[src/rtl/pa_dcache_refill_wr.sv]
// D-cache line refill writer: accepts a refill request, writes four 64-bit beats into the
// data array of the target way, then installs the tag and updates the dirty/LRU entry.
module pa_dcache_refill_wr (
   input  logic        forever_cpuclk,
   input  logic        cpurst_b,
   input  logic        req_vld,
   output logic        req_rdy,
   input  logic [9:0]  req_idx,
   input  logic        req_way,
   input  logic [21:0] req_tag,
   input  logic        beat_vld,
   input  logic [63:0] beat_data,
   input  logic        beat_err,
   output logic        beat_rdy,
   input  logic        arb_grant,
   output logic        refill_busy,
   output logic        refill_done,
   output logic        refill_err,
   output logic        dcache_data_cen_way0_bank0,
   output logic        dcache_data_cen_way0_bank1,
   output logic        dcache_data_cen_way1_bank0,
   output logic        dcache_data_cen_way1_bank1,
   output logic [3:0]  dcache_data_wen,
   output logic [11:0] dcache_data_idx,
   output logic [63:0] dcache_data_din,
   output logic        dcache_tag_cen,
   output logic [1:0]  dcache_tag_wen,
   output logic [9:0]  dcache_tag_idx,
   output logic [22:0] dcache_tag_din,
   output logic        dcache_dirty_cen,
   output logic [2:0]  dcache_dirty_wen,
   output logic [9:0]  dcache_dirty_idx,
   output logic [2:0]  dcache_dirty_din
);

   typedef enum logic [1:0] {
      IDLE = 2'd0,
      FILL = 2'd1,
      TAG  = 2'd2
   } state_t;

   state_t      state;
   state_t      state_nxt;
   logic [1:0]  cnt;
   logic        err_flag;
   logic [9:0]  idx_q;
   logic        way_q;
   logic [21:0] tag_q;
   logic        done_q;
   logic        done_err_q;

   logic accept;
   logic xfer;
   logic tag_wr;

   assign accept = (state == IDLE) & req_vld;
   assign xfer   = (state == FILL) & beat_vld & arb_grant;
   assign tag_wr = (state == TAG) & arb_grant;

   // NOTE: sequential state uses non-blocking assignments so every flop samples pre-edge values.
   always_ff @(posedge forever_cpuclk or negedge cpurst_b) begin
      if (!cpurst_b) begin
         state      <= IDLE;
         cnt        <= 2'd0;
         err_flag   <= 1'b0;
         idx_q      <= 10'd0;
         way_q      <= 1'b0;
         tag_q      <= 22'd0;
         done_q     <= 1'b0;
         done_err_q <= 1'b0;
      end else begin
         state      <= state_nxt;
         done_q     <= tag_wr;
         done_err_q <= tag_wr & err_flag;
         if (accept) begin
            idx_q    <= req_idx;
            way_q    <= req_way;
            tag_q    <= req_tag;
            cnt      <= 2'd0;
            err_flag <= 1'b0;
         end else if (xfer) begin
            cnt      <= cnt + 2'd1;
            err_flag <= err_flag | beat_err;
         end
      end
   end

   // NOTE: every signal gets a default before the case so no latch is inferred.
   always_comb begin
      state_nxt = state;
      case (state)
         IDLE:    if (accept) state_nxt = FILL;
         FILL:    if (xfer && cnt == 2'd3) state_nxt = TAG;
         TAG:     if (tag_wr) state_nxt = IDLE;
         default: state_nxt = IDLE;
      endcase
   end

   // Array drives are combinational so a granted beat lands in the same cycle.
   always_comb begin
      dcache_data_cen_way0_bank0 = 1'b1;
      dcache_data_cen_way0_bank1 = 1'b1;
      dcache_data_cen_way1_bank0 = 1'b1;
      dcache_data_cen_way1_bank1 = 1'b1;
      dcache_data_wen            = 4'b1111;
      dcache_data_idx            = 12'd0;
      dcache_data_din            = 64'd0;
      dcache_tag_cen             = 1'b1;
      dcache_tag_wen             = 2'b11;
      dcache_tag_idx             = 10'd0;
      dcache_tag_din             = 23'd0;
      dcache_dirty_cen           = 1'b1;
      dcache_dirty_wen           = 3'b111;
      dcache_dirty_idx           = 10'd0;
      dcache_dirty_din           = 3'b000;
      if (xfer) begin
         dcache_data_cen_way0_bank0 = way_q;
         dcache_data_cen_way0_bank1 = way_q;
         dcache_data_cen_way1_bank0 = ~way_q;
         dcache_data_cen_way1_bank1 = ~way_q;
         dcache_data_wen            = 4'b0000;
         dcache_data_idx            = {idx_q, cnt};
         dcache_data_din            = beat_data;
      end
      if (tag_wr) begin
         dcache_tag_cen          = 1'b0;
         dcache_tag_wen[way_q]   = 1'b0;
         dcache_tag_idx          = idx_q;
         dcache_tag_din          = {~err_flag, tag_q};
         dcache_dirty_cen        = 1'b0;
         dcache_dirty_idx        = idx_q;
         dcache_dirty_wen[way_q] = 1'b0;
         dcache_dirty_wen[2]     = 1'b0;
         // Freshly filled line is clean; LRU points at the way not just filled.
         dcache_dirty_din[2]     = ~way_q;
      end
   end

   assign req_rdy     = (state == IDLE);
   assign beat_rdy    = (state == FILL) & arb_grant;
   assign refill_busy = (state != IDLE);
   assign refill_done = done_q;
   assign refill_err  = done_err_q;

endmodule

[config.mk]
export PLATFORM = ihp-sg13g2
export DESIGN_NAME = pa_dcache_refill_wr
export DESIGN_NICKNAME = d
export VERILOG_FILES = /design/src/rtl/pa_dcache_refill_wr.sv
export SDC_FILE = /design/constraint.sdc
export NUM_CORES = 1
export LEC_CHECK = 0
export BUFFER_PORTS_ARGS = -buffer_cell sg13g2_buf_2
export CORE_MARGIN = 22
export CORE_UTILIZATION = 40
export CTS_BUF_LIST = sg13g2_buf_8
export CTS_CLUSTER_SIZE = 8
export DETAILED_ROUTE_END_ITERATION = 8
export PLACE_DENSITY = 0.83
export SLEW_MARGIN = 20
export SYNTH_ARGS = -nofsm -noshare
export SYNTH_HDL_FRONTEND = slang
export SYNTH_SLANG_ARGS = --single-unit
[constraint.sdc]
create_clock -name forever_cpuclk -period 1.1 [get_ports forever_cpuclk]
set_input_delay 0.22 -clock forever_cpuclk [delete_from_list [all_inputs] [get_ports forever_cpuclk]]
set_output_delay 0.22 -clock forever_cpuclk [all_outputs]
set_load 0.05 [all_outputs]
[ihp-sg13g2_excerpts/config.mk]
# Excerpt of ihp-sg13g2/config.mk
# A value set with ?= is a default, which the design's own settings replace.
export DONT_USE_CELLS += \
sg13g2_lgcp_1 \
sg13g2_sighold \
sg13g2_slgcp_1 \
sg13g2_dfrbp_2
export CORE_MARGIN ?= 17.5
export PLACE_DENSITY ?= 0.65
export MIN_ROUTING_LAYER    ?= Metal2
export MAX_ROUTING_LAYER    ?= Metal5
[ihp-sg13g2_excerpts/tech.lef]
# Excerpt of ihp-sg13g2/lef/sg13g2_tech.lef
LAYER Metal1
  TYPE ROUTING ;
  DIRECTION HORIZONTAL ;
  PITCH 0.42 ;
  WIDTH 0.16 ;
END Metal1
LAYER Metal2
  TYPE ROUTING ;
  DIRECTION VERTICAL ;
  PITCH 0.48 ;
  WIDTH 0.20 ;
END Metal2
LAYER Metal3
  TYPE ROUTING ;
  DIRECTION HORIZONTAL ;
  PITCH 0.42 ;
  WIDTH 0.20 ;
END Metal3
LAYER Metal4
  TYPE ROUTING ;
  DIRECTION VERTICAL ;
  PITCH 0.48 ;
  WIDTH 0.20 ;
END Metal4
LAYER Metal5
  TYPE ROUTING ;
  DIRECTION HORIZONTAL ;
  PITCH 0.42 ;
  WIDTH 0.20 ;
END Metal5
# Excerpt of ihp-sg13g2/lef/sg13g2_stdcell.lef
SITE CoreSite
  CLASS CORE ;
  SIZE 0.48 BY 3.78 ;
END CoreSite
[ihp-sg13g2_excerpts/setRC.tcl]
# Excerpt of ihp-sg13g2/setRC.tcl
# kohm/um and pF/um, for estimates until the routed wires are extracted.
set_layer_rc -layer Metal2 -resistance 2.53519E-03 -capacitance 1.69121E-04
set_layer_rc -layer Metal3 -resistance 1.54329E-03 -capacitance 1.82832E-04
set_layer_rc -layer Metal4 -resistance 6.31424E-04 -capacitance 1.66454E-04
set_layer_rc -layer Metal5 -resistance 6.84051E-04 -capacitance 8.57431E-05
set_wire_rc -signal -resistance 2.07259E-03 -capacitance 1.73072E-04
set_wire_rc -clock -resistance 2.48603E-03 -capacitance 1.44812E-04
[ihp-sg13g2_excerpts/cells.lib]
/* Excerpt of the cell library that the flow read, with its values unchanged. It holds, for a
   selection of cell families, the type with the most instances after synthesis of run 1. It also
   covers part of the worst setup path after layout of run 1. Delay tables are given for some arcs
   of that path. Everything else is left out. */
/* ihp-sg13g2/lib/sg13g2_stdcell_typ_1p20V_25C.lib */
library (sg13g2_stdcell_typ_1p20V_25C) {
  delay_model : table_lookup;
  capacitive_load_unit (1,pf);
  leakage_power_unit : "1pW";
  time_unit : "1ns";
  voltage_unit : "1V";
  input_threshold_pct_fall : 50;
  input_threshold_pct_rise : 50;
  nom_temperature : 25;
  nom_voltage : 1.2;
  output_threshold_pct_fall : 50;
  output_threshold_pct_rise : 50;
  slew_lower_threshold_pct_fall : 20;
  slew_lower_threshold_pct_rise : 20;
  slew_upper_threshold_pct_fall : 80;
  slew_upper_threshold_pct_rise : 80;
  operating_conditions (sg13g2_stdcell_typ_1p20V_25C) {
    process : 1;
    temperature : 25;
    voltage : 1.2;
  }
  lu_table_template (TIMING_DELAY_7x7ds1) {
    variable_1 : input_net_transition;
    variable_2 : total_output_net_capacitance;
  }
  cell (sg13g2_and2_1) {
    area : 9.072;
    cell_leakage_power : 137.61;
    pin (X) {
      direction : "output";
      function : "(A*B)";
    }
    pin (A) {
      direction : "input";
      capacitance : 0.00254256;
    }
    pin (B) {
      direction : "input";
      capacitance : 0.00253612;
    }
  }
  cell (sg13g2_buf_1) {
    area : 7.2576;
    cell_leakage_power : 110.317;
    pin (X) {
      direction : "output";
      function : "A";
    }
    pin (A) {
      direction : "input";
      capacitance : 0.00226339;
    }
  }
  cell (sg13g2_buf_8) {
    area : 23.5872;
    pin (X) {
      direction : "output";
      function : "A";
      timing () {
        related_pin : "A";
        timing_sense : positive_unate;
        timing_type : combinational;
        cell_rise (TIMING_DELAY_7x7ds1) {
          index_1 ("0.0186, 0.0966, 0.174, 0.3294, 0.6408, 1.263, 2.5074");
          index_2 ("0.001, 0.1872, 0.312, 0.5184, 0.864, 1.44, 2.4");
          values ( \
            "0.0558704, 0.128711, 0.172578, 0.244419, 0.365035, 0.565099, 0.898737", \
            "0.0936785, 0.167695, 0.211413, 0.283443, 0.403843, 0.604508, 0.938082", \
            "0.118276, 0.194256, 0.23788, 0.309986, 0.430223, 0.630608, 0.964049", \
            "0.153844, 0.234287, 0.277558, 0.348997, 0.468887, 0.668695, 1.00243", \
            "0.202884, 0.292883, 0.335451, 0.406911, 0.526009, 0.725633, 1.05896", \
            "0.269509, 0.377137, 0.419155, 0.489546, 0.608051, 0.806617, 1.13888", \
            "0.359444, 0.487487, 0.536873, 0.606497, 0.725066, 0.923544, 1.25452" \
          );
        }
      }
    }
    pin (A) {
      direction : "input";
      capacitance : 0.00856578;
    }
  }
  cell (sg13g2_dfrbpq_1) {
    area : 48.9888;
    cell_leakage_power : 510.516;
    pin (Q) {
      direction : "output";
      function : "IQ";
    }
    pin (CLK) {
      direction : "input";
      capacitance : 0.00276968;
    }
    pin (D) {
      direction : "input";
      capacitance : 0.00141962;
    }
    pin (RESET_B) {
      direction : "input";
      capacitance : 0.00508666;
    }
    ff (IQ,IQN) {
      clear : "RESET_B'";
      clocked_on : "CLK";
      next_state : "D";
    }
  }
  cell (sg13g2_mux2_1) {
    area : 18.144;
    cell_leakage_power : 246.339;
    pin (X) {
      direction : "output";
      function : "(!S*A0)+(S*A1)";
    }
    pin (A0) {
      direction : "input";
      capacitance : 0.00278055;
    }
    pin (A1) {
      direction : "input";
      capacitance : 0.00288461;
    }
    pin (S) {
      direction : "input";
      capacitance : 0.00505031;
    }
  }
  cell (sg13g2_nor2_2) {
    area : 10.8864;
    pin (Y) {
      direction : "output";
      function : "!(A+B)";
      timing () {
        related_pin : "A";
        timing_sense : negative_unate;
        timing_type : combinational;
        cell_rise (TIMING_DELAY_7x7ds1) {
          index_1 ("0.0186, 0.0966, 0.174, 0.3294, 0.6408, 1.263, 2.5074");
          index_2 ("0.001, 0.0234, 0.039, 0.0648, 0.108, 0.18, 0.3");
          values ( \
            "0.0393946, 0.106203, 0.15156, 0.226241, 0.351065, 0.55913, 0.905332", \
            "0.0627281, 0.136898, 0.183051, 0.258155, 0.383367, 0.591488, 0.938075", \
            "0.0745904, 0.16073, 0.209575, 0.286174, 0.411712, 0.620061, 0.966714", \
            "0.0886413, 0.198483, 0.254663, 0.338018, 0.468399, 0.678387, 1.02547", \
            "0.103554, 0.253653, 0.325128, 0.424193, 0.570256, 0.792368, 1.14477", \
            "0.12346, 0.326083, 0.422011, 0.551189, 0.728166, 0.984079, 1.36435", \
            "0.151259, 0.4223, 0.551574, 0.725507, 0.961217, 1.27751, 1.72753" \
          );
        }
      }
    }
    pin (A) {
      direction : "input";
      capacitance : 0.00580332;
    }
    pin (B) {
      direction : "input";
      capacitance : 0.00560432;
    }
  }
}
The excerpt's cells in the synthesized netlist of run 1
- instances and area (cell type ; count ; total area (um^2)):
    and2_1 ; 107 ; 970.7
    dfrbpq_1 ; 40 ; 1959.6
    mux2_1 ; 34 ; 616.9
    buf_1 ; 22 ; 159.7
    buf_8 ; 7 ; 165.1
    nor2_2 ; 1 ; 10.9
    other types (15) ; 44 ; 364.7
    total ; 255 ; 4247.5

Slew, load and delay along the final worst setup path of run 1
Extracted parasitics: loads include the wires, and delays are computed at the effective capacitance, not at the whole load.
- path kind: flip-flop to output port
- launch clock arrival: 0.1696 ns
- arcs (cell type ; timing arc ; edge in and out ; wire delay to the input (ns) ; input transition (ns) ; fanout ; output load (pF) ; cell delay (ns)):
    dfrbpq_2 ; CLK to Q ; rise to fall ; 0.0000 ; 0.0281 ; 2 ; 0.0139 ; 0.1888
    nand3b_1 ; A_N to Y ; fall to fall ; 0.0002 ; 0.0344 ; 2 ; 0.0207 ; 0.2034
    nor2_2 ; A to Y ; fall to rise ; 0.0005 ; 0.1910 ; 2 ; 0.0136 ; 0.1259
    buf_2 ; A to X ; rise to rise ; 0.0001 ; 0.0887 ; 2 ; 0.0145 ; 0.1106
    buf_2 ; A to X ; rise to rise ; 0.0001 ; 0.0421 ; 2 ; 0.0175 ; 0.0926
    buf_2 ; A to X ; rise to rise ; 0.0001 ; 0.0462 ; 2 ; 0.0136 ; 0.0887
    and2_2 ; A to X ; rise to rise ; 0.0003 ; 0.0391 ; 1 ; 0.0127 ; 0.1116
    buf_8 ; A to X ; rise to rise ; 0.0002 ; 0.0433 ; 1 ; 0.0566 ; 0.0891
- data arrival time: 1.1830 ns
- data required time: 0.8800 ns
- path slack: -0.3030 ns

==> results of run 1 <==
registers in the layout, summed over array words and instances (netlist names):
signal and flops:
err_flag 1, refill_done 1, tag_q 22, cnt 2, idx_q 10, state 2, way_q 1, refill_err 1
metrics by stage:
step	setup TNS, ps	setup WS (ps)	power [uW]
final	-31520	-303	7380
after floorplan	-7600	-257	4670
after CTS	-20540	-189	6940
after detailed placement	-14730	-285	5260
after global placement	-9260	-133	5180
after global routing	-37460	-350	7570
cell type report:
type / count / area, um^2
Timing Repair Buffer: 301 / 5450
Tie cell: 2 / 14.5
Inverter: 9 / 90.7
Clock buffer: 9 / 212
Fill cell: 201 / 708
Multi-Input combinational cell: 168 / 2050
Sequential cell: 40 / 1960
cell usage in the layout, fill, tap and decap left out, drive strengths merged:
master,count
nand3b,2
nand2b,3
a21oi,3
and2,107
tielo,2
nand3,1
nor3,3
dfrbpq,40
nand2,4
or3,1
o21ai,2
mux2,34
inv,9
nor2b,1
nor2,7
buf,310
metal layers:
metal   vias up  share of wire  routed length [um]  global-route usage
Metal1     1367              -                   -                   -
Metal2     1627           0.59               13700               0.406
Metal3      206           0.32                7470               0.149
Metal4        3          0.089                2070              0.0160
Metal5        -        0.00060                  14                   0
what timing repair did:
item                                    in CTS  in global routing
resized for setup                          315                 31
hold buffers                                 0                  0
gates cloned                                 0                  0
setup buffers                                7                  5
pin swaps                                   16                 28
endpoints found under the setup margin     135                156
power by group:
| part | switching (uW) | total (uW) | internal, uW |
|---|---|---|---|
| logic | 1450 | 3170 | 1720 |
| registers | 342 | 3230 | 2890 |
| clock network | 380 | 980 | 600 |
| total | 2180 | 7380 | 5210 |
worst paths after layout:
kind	cells past startpoint	slack, ps	startpoint	end
worst min register to register	1	320	tag_q[15]$_DFFE_PN0P_	tag_q[15]$_DFFE_PN0P_
worst max-delay path	7	-300	state[1]$_DFFE_PN0P_	dcache_data_din[7]
min in group asynchronous	1	310	cpurst_b	tag_q[7]$_DFFE_PN0P_
worst min-delay path	2	240	req_idx[0]	idx_q[0]$_DFFE_PN0P_
worst max register to register	6	-190	state[1]$_DFFE_PN0P_	cnt[1]$_DFFE_PN0P_
max in group asynchronous	2	440	cpurst_b	refill_err$_DFF_PN0_
kinds of logic after synthesis:
kind of cell | synth area share
AOI/OAI and AO/OA | 0.0107
DFF | 0.461
and+or+nand+nor | 0.274
muxes | 0.145
buffers and inverters | 0.107
other | 0.00171
worst max-delay path, stage by stage (launching register included):
cell and delay [ps]:
dfrbpq_2 190, nand3b_1 200, nor2_2 130, buf_2 110
buf_2 90, buf_2 90, and2_2 110, buf_8 90
==> results.ini, run 1 <==
[worst_hold_path]
min-delay-path-class = input port to flop

[global_route]
grt_pass1_wl_um = 29600
overflow = 0
grt_usage = 0.134
grt_pass1_vias = 2994
grt_max_degree = 9
antenna_found_initial = 0

[route]
drt-initial-drc-count = 274
viasPerCell = 6.05
drt_pass1_iterations = 4
ant_nets = 0
route.detailed.drc = 0
routedWlPerCell_um = 43.9
via_count = 3203
drt_wl_total_um = 23200

[synth]
netlist_instances = 255
synthFlopType = dfrbpq_1
synthTopCellsByCount = and2_1 (107), dfrbpq_1 (40), mux2_1 (34)
synth_area_leaders = dfrbpq_1 (46%), and2_1 (23%), mux2_1 (15%), buf_8 (3.9%), buf_1 (3.8%)
yosys.area.top_type = dfrbpq_1
synth_seq_area_share = 0.461
synth.distinct_cells = 21
synth_area_per_cell_um2 = 16.7
synth.ff_latch_count = 40
synth_top_cell_area_share = 0.461
yosysMostFrequentCell = and2_1
synth_area_mm2 = 0.00425
yosys_warnings = 1

[timing]
hold_slack_ps = 242
hold_violations = 0
finalCriticalPeriod_ps = 1400
maxSlewHeadroom = 0.889
final-max-slew-violation-count = 0
tightest_slew_ps = 278
clock.fmax_mhz = 713
setup_viol = 137
fin_worst_skew_ps = 2.31
drv_fanout = 0
rsz0062_at_grt = yes
fin_ws_ps = -303
fin_crit_sh = 1.28

[cells_and_area]
design_area_mm2 = 0.00978
final_util = 0.933
drive_gt1_frac = 0.758
insertedDiodeCount = 0
nNetsFinal = 634
syn_to_final_growth_pct = 130
fin_cells = 529

[placed_design]
portBuffers = 242
gp_congestion = 0.659
post_dp_cell_area_mm2 = 0.00678
dp_hpwl_um = 13600
placedCellCount = 510

[critical_path]
path_max_fanout = 2
required_ps = 880
worst-setup-path-type = flop to primary output
crit_path_end_kind = primary output
crit_arrival_ps = 1180
start_kind = flop

[floorplan]
die_h_um = 147
io_pins = 245
coreArea_mm2 = 0.0105
dieArea_mm2 = 0.0216
rows = 27
initial_core_util = 0.405
num_tap_cells = 0
die_x_um = 147

[cts]
clk_latency_ps = 170
clock_path_buffers = 2
cts-htree-levels = 3
cts_made_buffers = 9
clk_pin_slew_ps = 30
numClockSinks = 40
root_buffer = buf_8
cts_tree = built

[flow_run]
maxCapViolCount = 0

[outcome]
outcome = complete, but fails checks
violations = negative setup slack

[power_and_ir_drop]
ir_drop_v = 0.00858
powerDensity_mw_per_mm2 = 755
p_leak_uw = 0.237

Note: power is estimated with default switching activity, not from simulation.
==> run 2, diff against run 1 <==
PLACE_DENSITY = 0.94   (was 0.83)
==> run 2 against run 1 <==
Setup slack worse by 2.6 ps; non-clock buffer count down 3; power decreased by 1.2%; die area stayed put; clock-buffer cell count did not move; maximum frequency shrank 0.19%; the run still ends with negative setup slack unresolved.
==> results.ini, run 2 (synthesized netlist as in run 1, its figures left out) <==
[outcome]
outcome = complete, but fails checks
violations = negative setup slack

[flow_run]
maxCapViolCount = 0  ; unchanged

[critical_path]
startpoint = state[1]$_DFFE_PN0P_
timing.rr.start = state[0]$_DFFE_PN0P_
r2r_cells = 5  ; -1
crit_arrival_ps = 1190  ; about the same
r2r_end = tag_q[4]$_DFFE_PN0P_
crit_path_end_kind = primary output
start_kind = flop
required_ps = 880  ; about the same
r2r_slack_ps = -40  ; +150 ps
cp-endpoint = dcache_data_din[38]
worst-setup-path-type = flop to primary output
path_max_fanout = 8  ; +6

[timing]
setup_viol = 142  ; +3.6%
hold_violations = 0  ; unchanged
fin_ws_ps = -306  ; -2.63 ps
maxSlewHeadroom = 0.912  ; +0.0228
fin_worst_skew_ps = 3.32  ; +1.01 ps
tightest_slew_ps = 221  ; -57.3 ps
final-max-slew-violation-count = 0  ; unchanged
clock.fmax_mhz = 711  ; -0.19%
finalCriticalPeriod_ps = 1410  ; +2.63 ps
fin_crit_sh = 1.28  ; +0.00239
hold_slack_ps = 239  ; -2.92 ps
rsz0062_at_grt = yes
drv_fanout = 0  ; unchanged

[route]
routed-wl-metal4_um = 1870  ; -9.8%
drt-initial-drc-count = 239  ; -13%
via_count = 3138  ; -2.0%
viasPerCell = 5.97  ; -1.5%
drt_wl_total_um = 23000  ; -0.86%
metal3RoutedLength_um = 7310  ; -2.1%
drt-metal2-wl_um = 13800  ; +1.2%
drt_pass1_iterations = 5  ; +1
ant_nets = 0  ; unchanged
routedWlPerCell_um = 43.7  ; -0.30%
route.detailed.drc = 0  ; unchanged

[worst_hold_path]
min-delay-path-class = input port to flop

[global_route]
antenna_found_initial = 0  ; unchanged
grt_max_degree = 9  ; unchanged
grt_pass1_vias = 2987  ; -0.23%
grt_usage = 0.133  ; -0.00103
grt_pass1_wl_um = 29200  ; -1.2%
overflow = 0  ; unchanged

[power_and_ir_drop]
p_int_uw = 5150  ; -1.0%
total_power_uw = 7290  ; -1.2%
powerDensity_mw_per_mm2 = 760  ; +0.65%
p_sw_uw = 2140  ; -1.7%
p_leak_uw = 0.243  ; +2.3%
combinationalPowerShare = 0.425  ; -0.005
clockPowerShare = 0.138  ; +0.005
pwr-share-seq = 0.437  ; about the same
ir_drop_v = 0.0122  ; +43%
sw_frac_of_total = 0.293  ; -0.00129

[cells_and_area]
layout.cells.most_common_list = buf_8 (147), buf_2 (114), and2_2 (96)
reg_top3 = tag_q (22), idx_q (10)
nNetsFinal = 631  ; -0.47%
insertedDiodeCount = 0  ; unchanged
multi_input_area_mm2 = 0.00205  ; unchanged
final_common_cell = buf_8
drive_gt1_frac = 0.745  ; -0.0128
largest_reg_flops = 22  ; unchanged
layout.area.seq_mm2 = 0.00196  ; -0.18%
final.fill_count = 217  ; +8.0%
largest-register = tag_q
syn_to_final_growth_pct = 126

[floorplan]
die_h_um = 147  ; unchanged
rows = 27  ; unchanged
dieArea_mm2 = 0.0216  ; unchanged
num_tap_cells = 0  ; unchanged
io_pins = 245  ; unchanged
coreArea_mm2 = 0.0105  ; unchanged
initial_core_util = 0.405  ; unchanged
die_x_um = 147  ; unchanged

[cts]
cts_made_buffers = 9  ; unchanged
clock_path_buffers = 2  ; unchanged
root_buffer = buf_8
numClockSinks = 40  ; unchanged
cts-htree-levels = 3  ; unchanged
clk_latency_ps = 170  ; about the same
clk_pin_slew_ps = 30  ; about the same
cts_tree = built

[placed_design]
portBuffers = 242  ; unchanged
dp_hpwl_um = 14200  ; +4.5%
gp_congestion = 0.635  ; -3.6%

run 2: worst min path at each step:
stage / from / to / slack [ps] / cells past startpoint
floorplan: state[1]$_DFFE_PN0P_ / state[0]$_DFFE_PN0P_ / 260 / 1
global placement: err_flag$_DFFE_PN0P_ / refill_err$_DFF_PN0_ / 280 / 2
detailed placement: err_flag$_DFFE_PN0P_ / refill_err$_DFF_PN0_ / 290 / 2
CTS: req_tag[19] / tag_q[19]$_DFFE_PN0P_ / 230 / 2
global route: req_tag[19] / tag_q[19]$_DFFE_PN0P_ / 230 / 2
finish: req_tag[19] / tag_q[19]$_DFFE_PN0P_ / 240 / 2
run 2: per-stage QoR:
stage	worst slack [ps]	std cells	utilization	setup TNS [ps]	cell area (um^2)
5_1_grt	-343	526	0.915	-38200	9590
2_1_floorplan	-257	256	-	-7600	4800
3_5_place_dp	-449	501	0.637	-13610	6680
3_3_place_gp	-117	499	0.635	-8020	6660
4_1_cts	-246	520	0.867	-22890	9090
6_report	-306	526	0.915	-31530	9590
run 2: critical path, stage by stage, from the launching register on:
cell	delay (ps)
dfrbpq_1	180
nand3b_1	150
nor2_2	100
buf_2	130
buf_16	90
buf_16	70
buf_16	70
and2_2	120
buf_8	100
run 2: final cells by class:
| class | instances | area share |
|---|---|---|
| Timing Repair Buffer | 298 | 0.550 |
| Multi-Input combinational cell | 168 | 0.214 |
| Sequential cell | 40 | 0.204 |
| Clock buffer | 9 | 0.0221 |
| Inverter | 9 | 0.00870 |
| Tie cell | 2 | 0.00151 |
run 2: what timing repair did:
item,4_1_cts,5_1_grt
hold buffers,0,0
pin swaps,32,7
hold endpoints to repair,0,0
setup buffers,10,8
resized for setup,284,48
setup endpoints to repair,137,170
run 2: per-layer routing:
layer   vias up  part of all wire  track usage
Metal1     1355                 -            -
Metal2     1588              0.60        0.401
Metal3      191              0.32        0.147
Metal4        4             0.081       0.0192
Metal5        -           0.00043            0
run 2: power groups by stage:
| stage | combinational, uW | sequential [uW] | clock (uW) |
|---|---|---|---|
| 4_1_cts | 2680 | 3150 | 988 |
| 3_5_place_dp | 2090 | 3160 | 0 |
| 6_report | 3100 | 3190 | 1010 |
| 2_1_floorplan | 1610 | 3060 | 0 |
| 3_3_place_gp | 2020 | 3130 | 0 |
| 5_1_grt | 3200 | 3240 | 1060 |
==> run 3, diff against run 2 <==
SETUP_SLACK_MARGIN = 0.05   (was default)
==> run 3 against run 2 <==
The run still ends with negative setup slack unresolved; combinational power about the same; register-to-register slack got worse by 30 ps; via count decreased by 1.5%; non-clock buffer count increased by 10; utilization decreased by 0.052 points; clock skew increased by 2.1 ps; sequential power about the same; die area unchanged; clock-buffer cell count unchanged; setup slack improved by 55 ps; sequential share of layout area about the same; largest cell class unchanged.
==> results.ini, run 3 (synthesized netlist as in run 1, its figures left out) <==
[outcome]
outcome = complete, but fails checks
violations = negative setup slack

[route]
drt-initial-drc-count = 320  ; +34%
metal3RoutedLength_um = 7510  ; +2.8%
route.detailed.drc = 0  ; unchanged
routed-wl-metal4_um = 1650  ; -12%
ant_nets = 0  ; unchanged
drt_wl_total_um = 22300  ; -3.1%
drt-metal2-wl_um = 13100  ; -5.0%
routedWlPerCell_um = 41.6  ; -4.9%
viasPerCell = 5.77  ; -3.3%
via_count = 3092  ; -1.5%
drt_pass1_iterations = 4  ; -1

[cts]
cts_tree = built
numClockSinks = 40  ; unchanged
cts_made_buffers = 9  ; unchanged
clk_latency_ps = 170  ; about the same
root_buffer = buf_8
cts-htree-levels = 3  ; unchanged
clock_path_buffers = 2  ; unchanged
clk_pin_slew_ps = 30  ; about the same

[global_route]
grt_pass1_wl_um = 27500  ; -6.0%
grt_max_degree = 9  ; unchanged
overflow = 0  ; unchanged
antenna_found_initial = 0  ; unchanged
grt_usage = 0.123  ; -0.00967
grt_pass1_vias = 2883  ; -3.5%

[placed_design]
dp_hpwl_um = 13600  ; -4.3%
placedCellCount = 507  ; +1.2%
portBuffers = 242  ; unchanged
gp_congestion = 0.651  ; +2.5%

[cells_and_area]
reg_top3 = tag_q (22), idx_q (10)
layout.area.seq_mm2 = 0.00196  ; unchanged
multi_input_area_mm2 = 0.00207  ; +0.97%
largest-register = tag_q
nNetsFinal = 641  ; +1.6%
syn_to_final_growth_pct = 126  ; about the same
final_common_cell = buf_8
drive_gt1_frac = 0.767  ; +0.0215
largest_reg_flops = 22  ; unchanged
fin_cells = 536  ; +1.9%
insertedDiodeCount = 0  ; unchanged
final.fill_count = 218  ; +0.46%
layout.cells.most_common_list = buf_8 (156), buf_2 (115), and2_2 (105)

[timing]
fin_worst_skew_ps = 5.41  ; +2.09 ps
hold_violations = 0  ; unchanged
tightest_slew_ps = 238  ; +16.9 ps
hold_slack_ps = 241  ; +1.24 ps
fin_crit_sh = 1.23  ; -0.0503
finalSetupTns_ps = -25770  ; +5750 ps
finalCriticalPeriod_ps = 1350  ; -55.3 ps
fin_ws_ps = -250  ; +55.3 ps
clock.fmax_mhz = 741  ; +4.1%
drv_fanout = 0  ; unchanged
final-max-slew-violation-count = 0  ; unchanged
rsz0062_at_grt = yes
setup_viol = 138  ; -2.8%
maxSlewHeadroom = 0.905  ; -0.00675

[flow_run]
maxCapViolCount = 0  ; unchanged

[power_and_ir_drop]
total_power_uw = 7280  ; -0.18%
ir_drop_v = 0.0138  ; +13%
p_leak_uw = 0.241  ; -0.81%
powerDensity_mw_per_mm2 = 759  ; -0.12%

[floorplan]
coreArea_mm2 = 0.0105  ; unchanged
die_h_um = 147  ; unchanged
initial_core_util = 0.405  ; unchanged
io_pins = 245  ; unchanged
rows = 27  ; unchanged
dieArea_mm2 = 0.0216  ; unchanged
num_tap_cells = 0  ; unchanged
die_x_um = 147  ; unchanged

[critical_path]
startpoint = state[1]$_DFFE_PN0P_
worst-setup-path-type = flop to primary output
crit_arrival_ps = 1130  ; -60 ps
crit_path_end_kind = primary output
path_max_fanout = 8  ; unchanged
required_ps = 880  ; about the same
timing.rr.start = state[1]$_DFFE_PN0P_
start_kind = flop

[worst_hold_path]
holdCritStartpoint = req_tag[16]
min-delay-path-class = input port to flop

==> run 3: changes by cell type in the layout (fill, tap and decap cells not counted), sizes merged <==
cell,delta
buf,+10
==> run 3: path summary, 6_finish.rpt <==
kind,endpoint,slack (ps),cells past startpoint
worst min register to register,tag_q[21]$_DFFE_PN0P_,320,1
worst max register to register,cnt[1]$_DFFE_PN0P_,-70,7
max in group asynchronous,cnt[0]$_DFFE_PN0P_,490,2
worst min-delay path,tag_q[16]$_DFFE_PN0P_,240,2
worst max-delay path,dcache_tag_din[10],-250,8
min in group asynchronous,tag_q[1]$_DFFE_PN0P_,300,1
==> run 3: worst max-delay path: stages, from the launching register on <==
cell and delay, ps:
dfrbpq_1 190, buf_2 100, nor2b_2 130, nand2_2 90
inv_4 90, buf_8 100, buf_16 70, and2_2 110
buf_8 90
==> run 3: area by class of cell <==
class | instances | share of cell area
Multi-Input combinational cell | 168 | 0.216
Inverter | 9 | 0.00776
Tie cell | 2 | 0.00151
Clock buffer | 9 | 0.0221
Sequential cell | 40 | 0.204
Timing Repair Buffer | 308 | 0.549
==> run 3: layer usage <==
metal	part of all wire	track usage	up-vias
Metal1	-	-	1380
Metal2	0.59	0.362	1541
Metal3	0.34	0.148	171
Metal4	0.074	0.0117	0
Metal5	0	0	-
==> run 3: per-stage QoR <==
step / setup slack, ps / util / instance area, um^2
after floorplan: -257 / - / 4710
after global placement: -131 / 0.648 / 6800
after detailed placement: -158 / 0.649 / 6800
after CTS: -181 / 0.855 / 8960
after global routing: -309 / 0.915 / 9590
final: -250 / 0.915 / 9590
==> run 3: what timing repair did <==
item / in CTS / in global routing
setup buffers: 4 / 18
gates resized for setup: 282 / 55
endpoints found under the setup margin: 136 / 164
pin swaps: 2 / 6
hold buffers: 0 / 0
==> run 3: power by group <==
| part | switching [uW] | internal [uW] |
|---|---|---|
| combinational | 1430 | 1660 |
| clock | 387 | 601 |
| sequential | 315 | 2880 |
